**config.mk**
```make
export PLATFORM = ihp-sg13g2
export DESIGN_NAME = dds_sweep_ctrl
export DESIGN_NICKNAME = d
export VERILOG_FILES = /design/src/rtl/dds_sweep_ctrl.sv
export SDC_FILE = /design/constraint.sdc
export NUM_CORES = 1
export LEC_CHECK = 0
export ABC_AREA = 1
export BUFFER_PORTS_ARGS = -buffer_cell sg13g2_buf_2
export CORE_MARGIN = 30
export CORE_UTILIZATION = 40
export DETAILED_ROUTE_END_ITERATION = 8
export PLACE_DENSITY_LB_ADDON = 0.25
export SLEW_MARGIN = 25
export SYNTH_ARGS = -nofsm -noshare
export SYNTH_HDL_FRONTEND = slang
export SYNTH_SLANG_ARGS = --single-unit
```
**constraint.sdc**
```tcl
create_clock -name clk -period 5.4 [get_ports clk]
set_clock_uncertainty 0.15 [all_clocks]
set_input_delay 0.27 -clock clk [delete_from_list [all_inputs] [get_ports clk]]
set_output_delay 0.27 -clock clk [all_outputs]
set_load 0.01 [all_outputs]
```
**src/rtl/dds_sweep_ctrl.sv**
```systemverilog
// -----------------------------------------------------------------------------
// dds_sweep_ctrl
//   Frequency-sweep sequencer for a small DDS. On start it latches a sweep
//   description (start/stop tuning word, step, dwell, mode, waveform and
//   amplitude) and walks ftw_out from ftw_start towards ftw_stop. Each value is
//   held for dwell+1 cycles. At the sweep endpoint it finishes (single),
//   reloads the start value (repeat) or reverses direction (ping-pong).
//
// Ports
//   clk, rst_n        clock, synchronous active-low reset
//   start, abort      sweep request (IDLE only) / sweep termination
//   ftw_start/stop    sweep endpoints (W bits)
//   ftw_step          step magnitude, 0 behaves as 1
//   dwell             extra hold cycles per value (DW bits)
//   mode              00 single, 01 repeat, 10 ping-pong, 11 single
//   wavesel_cfg/amp   forwarded to wavesel_out / amp_out while running
//   ftw_out           tuning word to the NCO
//   dds_enable        NCO enable (0 clears the phase accumulator)
//   busy, done, wrap  status: running / completion pulse / endpoint pulse
//   state_dbg         current FSM state (IDLE=0, RUN=1, DONE=2)
//
// Handshake: start is a level sampled on a rising edge while IDLE and abort is
// low; there is no acknowledge other than busy rising on the next cycle.
// abort is sampled every edge in RUN/DONE and always wins over an endpoint.
// -----------------------------------------------------------------------------
module dds_sweep_ctrl #(
  parameter int W  = 6,
  parameter int DW = 8
) (
  input  logic          clk,
  input  logic          rst_n,
  input  logic          start,
  input  logic          abort,
  input  logic [W-1:0]  ftw_start,
  input  logic [W-1:0]  ftw_stop,
  input  logic [W-1:0]  ftw_step,
  input  logic [DW-1:0] dwell,
  input  logic [1:0]    mode,
  input  logic [1:0]    wavesel_cfg,
  input  logic [5:0]    amp_cfg,
  output logic [W-1:0]  ftw_out,
  output logic [1:0]    wavesel_out,
  output logic [5:0]    amp_out,
  output logic          dds_enable,
  output logic          busy,
  output logic          done,
  output logic          wrap,
  output logic [1:0]    state_dbg
);

  typedef enum logic [1:0] {
    S_IDLE = 2'd0,
    S_RUN  = 2'd1,
    S_DONE = 2'd2
  } state_t;

  localparam logic [1:0] MODE_REPEAT = 2'b01;
  localparam logic [1:0] MODE_PINGPONG = 2'b10;

  state_t        state_q, state_d;
  logic [W-1:0]  ftw_q, ftw_d;
  logic [1:0]    wavesel_q, wavesel_d;
  logic [5:0]    amp_q, amp_d;
  logic          en_q, en_d;
  logic          busy_q, busy_d;
  logic          done_q, done_d;
  logic          wrap_q, wrap_d;

  // Latched sweep description.
  logic [W-1:0]  a_q, a_d;         // ftw_start
  logic [W-1:0]  b_q, b_d;         // ftw_stop
  logic [W-1:0]  step_q, step_d;
  logic [DW-1:0] dwell_q, dwell_d;
  logic [1:0]    mode_q, mode_d;
  logic          up_q, up_d;       // current walking direction
  logic          tgt_b_q, tgt_b_d; // 1: heading for ftw_stop, 0: for ftw_start
  logic [DW-1:0] cnt_q, cnt_d;     // cycles already spent on the current value

  logic [W-1:0]  target;
  logic [W-1:0]  rev_target;

  // One step towards tgt, clamped at tgt. The W+1 bit arithmetic keeps the
  // carry/borrow visible so a big step can never wrap past the endpoint.
  function automatic logic [W-1:0] step_fn(input logic [W-1:0] cur,
                                           input logic          up,
                                           input logic [W-1:0]  tgt,
                                           input logic [W-1:0]  stp);
    logic [W:0] ext;
    logic [W-1:0] res;
    if (up) begin
      ext = {1'b0, cur} + {1'b0, stp};
      res = (ext > {1'b0, tgt}) ? tgt : ext[W-1:0];
    end else begin
      ext = {1'b0, cur} - {1'b0, stp};
      res = (ext[W] || (ext[W-1:0] < tgt)) ? tgt : ext[W-1:0];
    end
    return res;
  endfunction

  assign target     = tgt_b_q ? b_q : a_q;
  assign rev_target = tgt_b_q ? a_q : b_q;

  always_comb begin
    state_d   = state_q;
    ftw_d     = ftw_q;
    wavesel_d = wavesel_q;
    amp_d     = amp_q;
    en_d      = en_q;
    busy_d    = busy_q;
    done_d    = 1'b0;
    wrap_d    = 1'b0;
    a_d       = a_q;
    b_d       = b_q;
    step_d    = step_q;
    dwell_d   = dwell_q;
    mode_d    = mode_q;
    up_d      = up_q;
    tgt_b_d   = tgt_b_q;
    cnt_d     = cnt_q;

    case (state_q)
      S_IDLE: begin
        ftw_d     = '0;
        wavesel_d = '0;
        amp_d     = '0;
        en_d      = 1'b0;
        busy_d    = 1'b0;
        if (start && !abort) begin
          state_d   = S_RUN;
          a_d       = ftw_start;
          b_d       = ftw_stop;
          step_d    = (ftw_step == '0) ? {{(W-1){1'b0}}, 1'b1} : ftw_step;
          dwell_d   = dwell;
          mode_d    = mode;
          up_d      = (ftw_start <= ftw_stop);
          tgt_b_d   = 1'b1;
          cnt_d     = '0;
          ftw_d     = ftw_start;
          wavesel_d = wavesel_cfg;
          amp_d     = amp_cfg;
          en_d      = 1'b1;
          busy_d    = 1'b1;
        end
      end

      S_RUN: begin
        if (abort) begin
          state_d   = S_IDLE;
          ftw_d     = '0;
          wavesel_d = '0;
          amp_d     = '0;
          en_d      = 1'b0;
          busy_d    = 1'b0;
        end else if (cnt_q == dwell_q) begin
          cnt_d = '0;
          if (ftw_q == target) begin
            if (mode_q == MODE_REPEAT) begin
              ftw_d  = a_q;
              wrap_d = 1'b1;
            end else if (mode_q == MODE_PINGPONG) begin
              // Turn around and take the first step immediately; with equal
              // endpoints the clamp keeps the value where it is.
              up_d    = !up_q;
              tgt_b_d = !tgt_b_q;
              ftw_d   = step_fn(ftw_q, !up_q, rev_target, step_q);
              wrap_d  = 1'b1;
            end else begin
              state_d   = S_DONE;
              ftw_d     = '0;
              wavesel_d = '0;
              amp_d     = '0;
              en_d      = 1'b0;
              busy_d    = 1'b0;
              done_d    = 1'b1;
            end
          end else begin
            ftw_d = step_fn(ftw_q, up_q, target, step_q);
          end
        end else begin
          cnt_d = cnt_q + 1'b1;
        end
      end

      S_DONE: begin
        // Outputs already at idle values; done drops via its default.
        state_d = S_IDLE;
      end

      default: begin
        state_d   = S_IDLE;
        ftw_d     = '0;
        wavesel_d = '0;
        amp_d     = '0;
        en_d      = 1'b0;
        busy_d    = 1'b0;
      end
    endcase
  end

  always_ff @(posedge clk) begin
    if (!rst_n) begin
      state_q   <= S_IDLE;
      ftw_q     <= '0;
      wavesel_q <= '0;
      amp_q     <= '0;
      en_q      <= 1'b0;
      busy_q    <= 1'b0;
      done_q    <= 1'b0;
      wrap_q    <= 1'b0;
      a_q       <= '0;
      b_q       <= '0;
      step_q    <= '0;
      dwell_q   <= '0;
      mode_q    <= '0;
      up_q      <= 1'b0;
      tgt_b_q   <= 1'b0;
      cnt_q     <= '0;
    end else begin
      state_q   <= state_d;
      ftw_q     <= ftw_d;
      wavesel_q <= wavesel_d;
      amp_q     <= amp_d;
      en_q      <= en_d;
      busy_q    <= busy_d;
      done_q    <= done_d;
      wrap_q    <= wrap_d;
      a_q       <= a_d;
      b_q       <= b_d;
      step_q    <= step_d;
      dwell_q   <= dwell_d;
      mode_q    <= mode_d;
      up_q      <= up_d;
      tgt_b_q   <= tgt_b_d;
      cnt_q     <= cnt_d;
    end
  end

  assign ftw_out     = ftw_q;
  assign wavesel_out = wavesel_q;
  assign amp_out     = amp_q;
  assign dds_enable  = en_q;
  assign busy        = busy_q;
  assign done        = done_q;
  assign wrap        = wrap_q;
  assign state_dbg   = state_q;

endmodule

```
After elaboration in Yosys (flattened, before gate mapping) --
Cells that the tools add are included. Widths: inputs -> output; s select.
Operators by class: $add $sub $neg 3, $mul 0, div/mod/pow operators 0, magnitude comparators 5, equality and inequality tests 16, shifts and indexed selects 0, multiplexer cells 65, bitwise operators 5, reduce and logical (&&, ||, !) cells 17
Operators with widths (count):
- $mux 6 | 21
- $pmux 6 s3 | 2
- $mux 2 | 12
- $mux 8 | 3
- $mux 1 | 21
- $pmux 8 s2 | 1
- $gt 7x6->1 | 2
- $lt 6x6->1 | 2
- $ne 2x2->1 const B | 6
- $ne 3x3->1 const B | 4
- $reduce_and 5->1 | 2
- $add 8x1->8 const B | 1
- $eq 8x8->1 | 1
- $add 6x6->7 | 1
- $reduce_and 7->1 | 1
- $sub 6x6->7 | 1
- $eq 6x6->1 | 1
- $le 6x6->1 | 1
- $logic_not 6->1 | 1
- $pmux 2 s3 | 1
- $reduce_or 6->1 | 1
- $not 1->1 | 5
- $reduce_or 5->1 | 1
- $eq 2x1->1 const B | 2
- 11 further kinds | 17
Storage, ports and cells: flip-flop bits (word level) 57, latch bits 0, memory bits (writable) 0, memory bits (read-only) 0, input bits 40, output and inout bits 20, logic and storage cells 126, memories 0

Logic depth before layout (Yosys ltp) --
Gate-level depths: netlist of run 1.
depth after elaboration 11, depth in mapped cells 24, gate-level depth less buffers 22

Least setup slack after synthesis of run 1 --
OpenSTA, ideal clock, no wires.
kind flip-flop to flip-flop, start register ftw_q[2], in the netlist ftw_out[2], end register ftw_q[5], in the netlist ftw_out[5], setup time 124 ps, arrival 1499 ps, required time 5126 ps, path slack 3627 ps, stages on the path, launching flop included 18, path buffers 0, clock period less this slack 1773 ps, cell sequence dfrbpq_1 > xor2_1 > inv_2 > nand2_2 > nand2_2 > nand2_2 > nand2_2 > nand2_2 > nand2_2 > nand2_2 > nand2_2 > a21oi_2 > nand2_2 > o21ai_1 > nand3_1 > nand2_1 > nand3b_1 > a21oi_1
Between the ends: longest elaborated chain between the ends 11, elaborated cells on any way between the ends 21, classes of those cells add/sub (2); order compare (4); eq/ne (1); mux (12); reduce/logical (2)
RTL lines:
- start, declared | line 61 | logic [W-1:0] ftw_q, ftw_d;
- start signal, assigned | line 220 | ftw_q <= ftw_d;
- $sub 6x6->7 | line 94 | ext = {1'b0, cur} - {1'b0, stp};
- $lt 6x6->1 | line 95 | res = (ext[W] || (ext[W-1:0] < tgt)) ? tgt : ext[W-1:0];
- $logic_or 1x1->1 | line 95
- $mux 6 | line 95
- $mux 6 | line 90 | if (up) begin
- $mux 6 | line 160 | end else if (mode_q == MODE_PINGPONG) begin
- $mux 6 | line 157 | if (mode_q == MODE_REPEAT) begin
- $mux 6 * | line 156 | if (ftw_q == target) begin
- $mux 6 * | line 154 | end else if (cnt_q == dwell_q) begin
- $mux 6 * | line 147 | if (abort) begin
- $pmux 6 s3 * | line 121 | case (state_q)
Mark *: on every way between the ends. The rest lies on a longest branch, timed or not. The select of a mux whose other input is x is not followed. A chain may end at the register's enable or synchronous reset.

Worst setup path in the final report of run 1 --
start register ftw_q[1], in the netlist ftw_out[1], end register ftw_q[0], in the netlist ftw_out[0]
The elaborated chain is that of the path after synthesis.

==> results of run 1 <==
==> worst paths after layout <==
path,startpoint,endpoint,slack (ns),depth (start not counted)
setup / recovery,ftw_out[1],ftw_out[0],3.11,20
hold / removal,ftw_step[2],step_q[2],0.02,3
setup reg to reg,ftw_out[1],ftw_out[0],3.11,20
hold reg to reg,dwell_q[0],dwell_q[0],0.15,2
==> flip-flops by register name (all words and copies together), names as in the netlist <==
| signal | count |
|---|---|
| a_q | 6 |
| amp_out | 6 |
| b_q | 6 |
| busy | 1 |
| cnt_q | 8 |
| done | 1 |
| dwell_q | 8 |
| ftw_out | 6 |
| mode_q | 2 |
| state_dbg | 2 |
| step_q | 6 |
| tgt_b_q | 1 |
| up_q | 1 |
| wavesel_out | 2 |
| wrap | 1 |
==> layer usage <==
layer,global-route usage [%],vias up,routed length [um]
Metal1,-,2317,-
Metal2,15.7,1939,9250
Metal3,10.1,100,8160
Metal4,0.0227,0,473
Metal5,0,-,0
==> power groups by stage <==
stage	Combinational [mW]	Clock (mW)	Sequential, mW
finish	0.272	0.354	0.609
global route	0.305	0.377	0.611
CTS	0.267	0.359	0.609
detailed placement	0.254	0	0.615
global placement	0.251	0	0.614
floorplan	0.195	0	0.611
==> kinds of logic (layout without fill, tap and decap cells) <==
| logic type | after synthesis | count (layout) | synth area share (%) |
|---|---|---|---|
| buffers and inverters | 102 | 212 | 8.76 |
| DFF | 57 | 57 | 36.8 |
| and+or+nand+nor | 312 | 312 | 33.6 |
| xor gates and xnor gates | 27 | 27 | 5.17 |
| other | 1 | 57 | 0.0957 |
| AOI/OAI and AO/OA | 125 | 125 | 15.6 |
==> cells in the mapped netlist, drive strengths merged <==
library cell,instances,area share (%)
a21o,2,0.34
a21oi,66,8.1
a221oi,1,0.19
a22oi,11,1.6
and2,1,0.12
buf,26,3.2
dfrbpq,57,37
inv,76,5.6
nand2,157,16
nand2b,7,0.84
nand3,47,5.6
nand3b,1,0.17
nand4,3,0.43
nor2,58,5.6
nor2b,23,2.8
nor3,13,1.7
nor4,2,0.29
o21ai,45,5.4
tiehi,1,0.096
xnor2,18,3.4
xor2,9,1.7
==> placed cells by master (no fill, tap or decap), drive strengths merged, types with 11 or more instances in the layout <==
cell and n:
dlygate4sd3 27, inv 83, nor2b 23, tiehi 57, buf 102, nor3 13, xnor2 18, dfrbpq 57
nand3 47, o21ai 45, a21oi 66, a22oi 11, nand2 157, nor2 58
==> layout make-up <==
class,count,area [um2]
repair buffers,112,1160
fillers,1150,9340
flip-flops and latches,57,2790
multi-input cells,464,4120
clock inverters,7,38.1
clock buffers,17,392
inverters,76,425
tie cells,57,414
==> through the flow <==
| step | power [mW] | hold slack (ns) | cells |
|---|---|---|---|
| after floorplan | 0.806 | 0.124 | 680 |
| after global placement | 0.866 | 0.137 | 739 |
| after detailed placement | 0.869 | 0.142 | 739 |
| after CTS | 1.24 | 0.000615 | 789 |
| after global routing | 1.29 | 0.00772 | 790 |
| final | 1.24 | 0.0204 | 790 |
==> worst min-delay path, cell delays in order <==
cell	delay [ns]
buf_2	0.07
o21ai_1	0.10
a21oi_1	0.03
==> flow_summary.toml, run 1 <==
[floorplanning]
tap_cells = 0
core_mm2 = 0.0187
ios = 60
initial_core_util_pct = 40.6
num_rows = 36
die_h_um = 198
dieWidth_um = 198
dieArea_mm2 = 0.0391

[placed_design]
dpl_cell_area_mm2 = 0.00847
dpl.hpwl_um = 14500
io_buffers = 59
gp_congestion = 0.567
place_ws_ns = 3.14

[flow_run]
maxCapViolCount = 0

[drt]
avgRoutedWirePerCell_um = 22.6
drc = 0
vias = 4356
drtIter0Drc = 226
via_per_inst = 5.51
first_pass_iters = 4
drt_wl_total_um = 17900
drtAntennaViolNets = 0

[clock_network]
cts_inserted_buffers = 17
cts_setup_buffers = 0
clock-root-buffer = "buf_4"
cts_hold_buf = 26
cts.sinks = 57
cts_resized = 0
cts.clk_slew.worst_paths_ns = 0.03
cts_buffer_depth = 2
insertion_delay_ns = 0.34
h-tree-depth = 4
cts_tree = "built"

[logic_synthesis]
syn_inst = 624
ys_types = 30
yosys_warnings = 1
syn_avg_cell_area_um2 = 12.2
syn_area_mm2 = 0.00758
synth.ff_latch_count = 57
ys_seq_area_share_pct = 36.8

[outcome]
status = "finished with violations"
violations = "max-fanout violations"

[sta]
rsz0062_at_grt = "no"
finalSetupViolations = 0
worst_pin_slew_ns = 0.421
fin_ws_ns = 3.11
max_freq_mhz = 436
fin_crit_ns = 2.29
final_hold_viol_count = 0
timing.final.crit_share_pct = 42.4
slew_violations = 0
tns_ns = 0
drv_fanout = 1
relSlewSlack_pct = 83.2

[worst_setup_path]
cp-start-kind = "register"
worstPathArrival_ns = 2.35
critical_path.slowest_cell = "nand3_1"
critical_path_class = "register to register"
critical_path_required_ns = 5.46
crit_path_end_kind = "register"
path_common_cell = "nand2_1"
crit_chain = "inv_4, nand2_1, nand2_1, nand2_1, nand2_2, nand2_1, nand2_2, nand2_1, nand2_2, xnor2_1, nor2_1, nor2_1, nand3_1, nand3_1, nand2_1, nor2b_1, nor2_1, nor2b_1, nand2_1, a21oi_1"
crit_buf_inv = 1
critPathMaxStageDelay_ns = 0.29
cp_max_fo = 8
critPathTopFamily = "simple AND/OR/NAND/NOR gates"

[final_layout]
finalInstanceArea_mm2 = 0.00934
nets = 825
syn_to_final_growth_pct = 23.2
drive_above_1_share_pct = 13.5
num_antenna_cells = 0
fin_util_pct = 50.0

[pwr]
irDropWorstVdd_uv = 1670
clockPowerShare_pct = 28.7
seqPwrFrac_pct = 49.3
comb_power_share_pct = 22.0
p_int_mw = 0.926
power_density_mw_per_mm2 = 132
leakage_nw = 622
p_switching_mw = 0.308
swShare_pct = 25.0

[worst_hold_path]
hp-class = "input port to register"

[grt]
grtUsageTotal_pct = 6.29
antenna_found_initial = 0
grt_max_degree = 17
grt_pass1_vias = 4338
grt-ovfl-total = 0
grt_pass1_wl_um = 28000
Power figures use the tool's default switching activity.
==> inputs of run 2 (changes only) <==
ABC_AREA = 0   (was 1)
clock period = 2.3 ns   (was 5.4 ns; I/O delays follow)
==> run 2 against run 1 <==
The run still ends with max-fanout violations unresolved. First-iteration DRC count increased by 42%. Sequential cell count unchanged. Via count rose by 22%. Largest cell class unchanged. Largest power group is now the clock network.
==> flow_summary.toml, run 2 <==
[outcome]
status = "finished with violations"
violations = "max-fanout violations"

[logic_synthesis]
netlist_top_cells_count = "nand2_1 (102), a21oi_1 (62), nor2_1 (61), dfrbpq_1 (57), o21ai_1 (36)"
ys_seq_area_share_pct = 32.9
synth_top_area_share_pct = 32.9
ys_types = 39
synth.ff_latch_count = 57
syn_avg_cell_area_um2 = 13.3
synth_most_common_cell = "nand2_1"
syn_inst = 638
synth_area_leader_cell = "dfrbpq_1"
synth_area_leaders = "dfrbpq_1 (33%), nand2_1 (8.7%), a21oi_1 (6.6%), nor2_1 (5.2%), mux2_1 (4.9%)"
syn_area_mm2 = 0.00849
yosys_warnings = 1
synth_flop_cell = "dfrbpq_1"

[drt]
vias = 5302
drc = 0
drt_wl_total_um = 21600
first_pass_iters = 5
via_per_inst = 6.09
drtAntennaViolNets = 0
drtIter0Drc = 321
avgRoutedWirePerCell_um = 24.8

[placed_design]
dpl_cell_area_mm2 = 0.00947
io_buffers = 59
place_ws_ns = -0.159
dpl.hpwl_um = 17000
dp_cells = 780
gp_congestion = 0.534

[sta]
rsz0062_at_grt = "yes"
tns_ns = 0
fin_ws_ns = 0.0237
relSlewSlack_pct = 83.4
max_freq_mhz = 439
worst_pin_slew_ns = 0.417
worst_hold_slack_ns = 0.0521
timing.final.crit_share_pct = 99.0
fin_crit_ns = 2.28
drv_fanout = 1
final_hold_viol_count = 0
slew_violations = 0
finalSetupViolations = 0

[clock_network]
cts.sinks = 57
cts_buffer_depth = 2
cts_inserted_buffers = 17
h-tree-depth = 4
cts_tree = "built"
cts.clk_slew.worst_paths_ns = 0.03
clock-root-buffer = "buf_8"
insertion_delay_ns = 0.30

[final_layout]
reg_top3 = "cnt_q: 8 flops, dwell_q: 8 flops"
drive_above_1_share_pct = 15.5
fin_util_pct = 54.1
final_cell_mix = "nand2_1 (100), buf_1 (79), buf_2 (76), nor2_1 (59), a21oi_1 (59)"
nets = 905
final_common_cell = "nand2_1"
syn_to_final_growth_pct = 32.7
finalInstanceArea_mm2 = 0.0113
num_antenna_cells = 0
stdcell_count = 870

[worst_setup_path]
ff2ff_path_depth = 15
cp-start-kind = "register"
r2r_end = "ftw_out[1]"
crit_buf_inv = 4
critPathTopFamily = "compound AO/OA/AOI/OAI gates"
crit_path_end_kind = "register"
ff2ff_setup_slack_ns = 0.02
r2r_start = "ftw_out[1]"
critical_path.slowest_cell = "dfrbpq_2"
crit_chain = "buf_8, xnor2_1, buf_2, a21oi_2, or3_1, o21ai_1, a22oi_1, a221oi_1, buf_2, buf_2, or3_2, nand2_2, o21ai_1, nand4_1, o21ai_1"
cp_max_fo = 7
worstPathArrival_ns = 2.28
critical_path_class = "register to register"
critical_path_required_ns = 2.31
critPathMaxStageDelay_ns = 0.23
crit_cells = 15
cp-endpoint = "ftw_out[1]"
startpoint = "ftw_out[1]"

[flow_run]
maxCapViolCount = 0

[pwr]
power_density_mw_per_mm2 = 321
leakage_nw = 666
power_mw = 3.62
irDropWorstVdd_uv = 3810

[worst_hold_path]
hp-class = "input port to register"

[grt]
grt_pass1_vias = 5064
grt_pass1_wl_um = 33100
antenna_found_initial = 0
grt-ovfl-total = 0
grt_max_degree = 17
grtUsageTotal_pct = 6.78

[floorplanning]
dieWidth_um = 206
die_h_um = 206
num_rows = 38
ios = 60
initial_core_util_pct = 40.8
tap_cells = 0
dieArea_mm2 = 0.0423
core_mm2 = 0.0208
-- run 2: cell types whose count changed after synthesis, sizes merged, moves of 15 or more --
cell,delta
nand2,-54
nand2b,+15
buf,+18
a221oi,+20
and2,+20
mux2,+25
nand3,-27
inv,-52
-- run 2: cells by family after synthesis --
| kind of cell | after synthesis | synth area share (%) |
|---|---|---|
| xor+xnor | 32 | 5.47 |
| buf+inv | 69 | 7.55 |
| other cells | 1 | 0.0855 |
| simple gates | 306 | 30.6 |
| compound gates | 148 | 18.0 |
| mux | 25 | 5.39 |
| flops | 57 | 32.9 |
-- run 2: timing repair --
| action | in CTS | in global routing |
|---|---|---|
| hold buffers | 38 | 0 |
| setup buffers | 5 | 23 |
| hold endpoints to repair | 49 | 0 |
| endpoints found under the setup margin | 4 | 14 |
| gates cloned | 0 | 0 |
| pin swaps | 8 | 23 |
| gates resized for setup | 8 | 28 |
-- run 2: worst min-delay path by stage --
stage / startpoint / endpoint / slack (ns) / cells after the start
2_1_floorplan: ftw_start[1] / a_q[1] / 0.07 / 2
3_3_place_gp: dwell[1] / dwell_q[1] / 0.14 / 3
3_5_place_dp: dwell[2] / dwell_q[2] / 0.14 / 3
4_1_cts: start / state_dbg[0] / 0.02 / 4
5_1_grt: start / state_dbg[0] / 0.07 / 4
6_report: start / state_dbg[0] / 0.05 / 4
-- run 2: metal layers --
| metal | part of all wire, % | global-route usage, % | routed length, um | vias up |
|---|---|---|---|---|
| Metal1 | - | - | - | 2663 |
| Metal2 | 53 | 17.5 | 11500 | 2424 |
| Metal3 | 41 | 10.3 | 8950 | 212 |
| Metal4 | 5.2 | 0.0626 | 1120 | 3 |
| Metal5 | 0.11 | 0 | 24 | - |
-- run 2: final cells by class --
class / instances / area [um2]
fillers: 1209 / 9560
clock inverters: 7 / 38.1
multi-input cells: 511 / 5150
clock buffers: 17 / 749
tie cells: 57 / 414
repair buffers: 197 / 1980
inverters: 24 / 134
flip-flops and latches: 57 / 2800
-- run 2: report_power, final --
| part | switching (mW) | total, mW | internal (mW) |
|---|---|---|---|
| combinational | 0.410 | 0.757 | 0.347 |
| sequential | 0.0268 | 1.42 | 1.39 |
| clock | 0.391 | 1.44 | 1.05 |
| total | 0.827 | 3.62 | 2.79 |
-- run 2: worst reg2reg max path: cells and delay by family (launching register included) --
| family | cells | stage delay [ns] |
|---|---|---|
| buffers and inverters | 4 | 0.48 |
| XOR/XNOR | 1 | 0.15 |
| flip-flops | 1 | 0.23 |
| AO/OA/AOI/OAI | 6 | 0.70 |
| AND/OR/NAND/NOR | 4 | 0.45 |
==> inputs of run 3 (changes only) <==
RECOVER_POWER = 50   (was unset)
==> run 3 against run 2 <==
The run still ends with max-fanout violations unresolved. Sequential power about the same. Total power about the same. Register-to-register slack worse by 0.02 ns. Critical endpoint is now ftw_out[0]. Largest cell class unchanged. Largest power group unchanged.
==> flow_summary.toml, run 3 (same netlist as run 2, synthesis figures left out) <==
[worst_hold_path]
hold_end = "state_dbg[0]"
hold_path_depth = 4
hp-class = "input port to register"
min_from = "start"

[drt]
first_pass_iters = 5
drtIter0Drc = 345
vias = 5274
drt_wl_total_um = 21600
drtAntennaViolNets = 0
drc = 0
avgRoutedWirePerCell_um = 24.8
via_per_inst = 6.06

[placed_design]
place_ws_ns = -0.159
gp_congestion = 0.534
dpl.hpwl_um = 17000
io_buffers = 59

[sta]
slew_violations = 0
max_freq_mhz = 436
final_hold_viol_count = 0
worst_pin_slew_ns = 0.412
relSlewSlack_pct = 83.5
timing.final.crit_share_pct = 99.8
rsz0062_at_grt = "yes"
fin_crit_ns = 2.29
finalSetupViolations = 0
worst_hold_slack_ns = 0.0534
fin_ws_ns = 0.00559
drv_fanout = 1

[pwr]
power_mw = 3.61
leakage_nw = 665
irDropWorstVdd_uv = 4590
power_density_mw_per_mm2 = 322

[floorplanning]
die_h_um = 206
initial_core_util_pct = 40.8
core_mm2 = 0.0208
dieArea_mm2 = 0.0423
ios = 60
dieWidth_um = 206
tap_cells = 0
num_rows = 38

[grt]
antenna_found_initial = 0
grt_pass1_wl_um = 33100
grtUsageTotal_pct = 6.78
grt-ovfl-total = 0
grt_pass1_vias = 5064
grt_max_degree = 17

[worst_setup_path]
ff2ff_path_depth = 13
cp-start-kind = "register"
crit_path_end_kind = "register"
critical_path_class = "register to register"
worstPathArrival_ns = 2.31
r2r_end = "ftw_out[0]"
r2r_start = "step_q[0]"
ff2ff_setup_slack_ns = 0.006
cp_max_fo = 7
critical_path_required_ns = 2.32

[clock_network]
cts_tree = "built"
insertion_delay_ns = 0.30
cts_buffer_depth = 2
cts.clk_slew.worst_paths_ns = 0.03
cts.sinks = 57
cts_inserted_buffers = 17
clock-root-buffer = "buf_8"
h-tree-depth = 4

[final_layout]
syn_to_final_growth_pct = 32.4
nets = 905
drive_above_1_share_pct = 13.7
final_common_cell = "nand2_1"
num_antenna_cells = 0
final_cell_mix = "nand2_1 (100), buf_1 (95), buf_2 (60), nor2_1 (59), a21oi_1 (59)"
reg_top3 = "cnt_q: 8 flops, dwell_q: 8 flops"

[outcome]
violations = "max-fanout violations"
status = "finished with violations"

[flow_run]
maxCapViolCount = 0
[run 3: cell type report]
class / instances / area [um2]
Clock buffer: 17 / 749
Clock inverter: 7 / 38.1
Fill cell: 1217 / 9590
Inverter: 24 / 134
Multi-Input combinational cell: 511 / 5150
Sequential cell: 57 / 2800
Tie cell: 57 / 414
Timing Repair Buffer: 197 / 1950
[run 3: metal layers]
layer   vias to the layer above  wire, um  track usage (%)  part of all wire, %
Metal3                      214      8910             10.3                   41
Metal4                        5      1120           0.0626                  5.2
Metal1                     2665         -                -                    -
Metal5                        -        43                0                 0.20
Metal2                     2390     11500             17.5                   53
[run 3: worst max-delay path, cell delays in order, from the launching register on]
cell and delay [ns]:
dfrbpq_1 0.20, buf_2 0.13, and2_2 0.16, a221oi_1 0.11
or3_1 0.19, and2_1 0.15, a22oi_1 0.16, nand2_2 0.08
a221oi_1 0.18, buf_2 0.16, mux2_2 0.18, a221oi_1 0.16
or4_1 0.14, a21oi_2 0.03
[run 3: where the power goes]
group	internal [mW]	switching (mW)	total [mW]
clock	1.05	0.389	1.44
combinational	0.346	0.411	0.756
sequential	1.39	0.0267	1.42
total	2.79	0.826	3.61
[run 3: how the worst max path moves through the flow]
| stage | from | depth (start not counted) | slack [ns] | endpoint |
|---|---|---|---|---|
| 2_1_floorplan | ftw_out[0] | 12 | 0.16 | ftw_out[0] |
| 3_3_place_gp | ftw_out[1] | 13 | -0.11 | ftw_out[0] |
| 3_5_place_dp | ftw_out[1] | 13 | -0.16 | ftw_out[0] |
| 4_1_cts | ftw_out[2] | 13 | -0.004 | ftw_out[0] |
| 5_1_grt | step_q[0] | 13 | -0.13 | ftw_out[0] |
| 6_report | step_q[0] | 13 | 0.006 | ftw_out[0] |
[run 3: metrics by stage]
stage               TNS [ns]  instances  util, %  instance area, um2
finish                     0        870     53.9               11200
global route          -0.388        870     53.9               11200
detailed placement    -0.462        780     45.5                9470
global placement      -0.223        780     45.5                9470
floorplan                  0        694        -                8890
CTS                 -0.00422        847     52.5               10900
[run 3: timing repair]
item,in CTS,in global routing
pin swaps,8,23
gates resized for setup,8,28
setup buffers,5,23
hold buffers,38,0
hold endpoints to repair,49,0
endpoints found under the setup margin,4,14
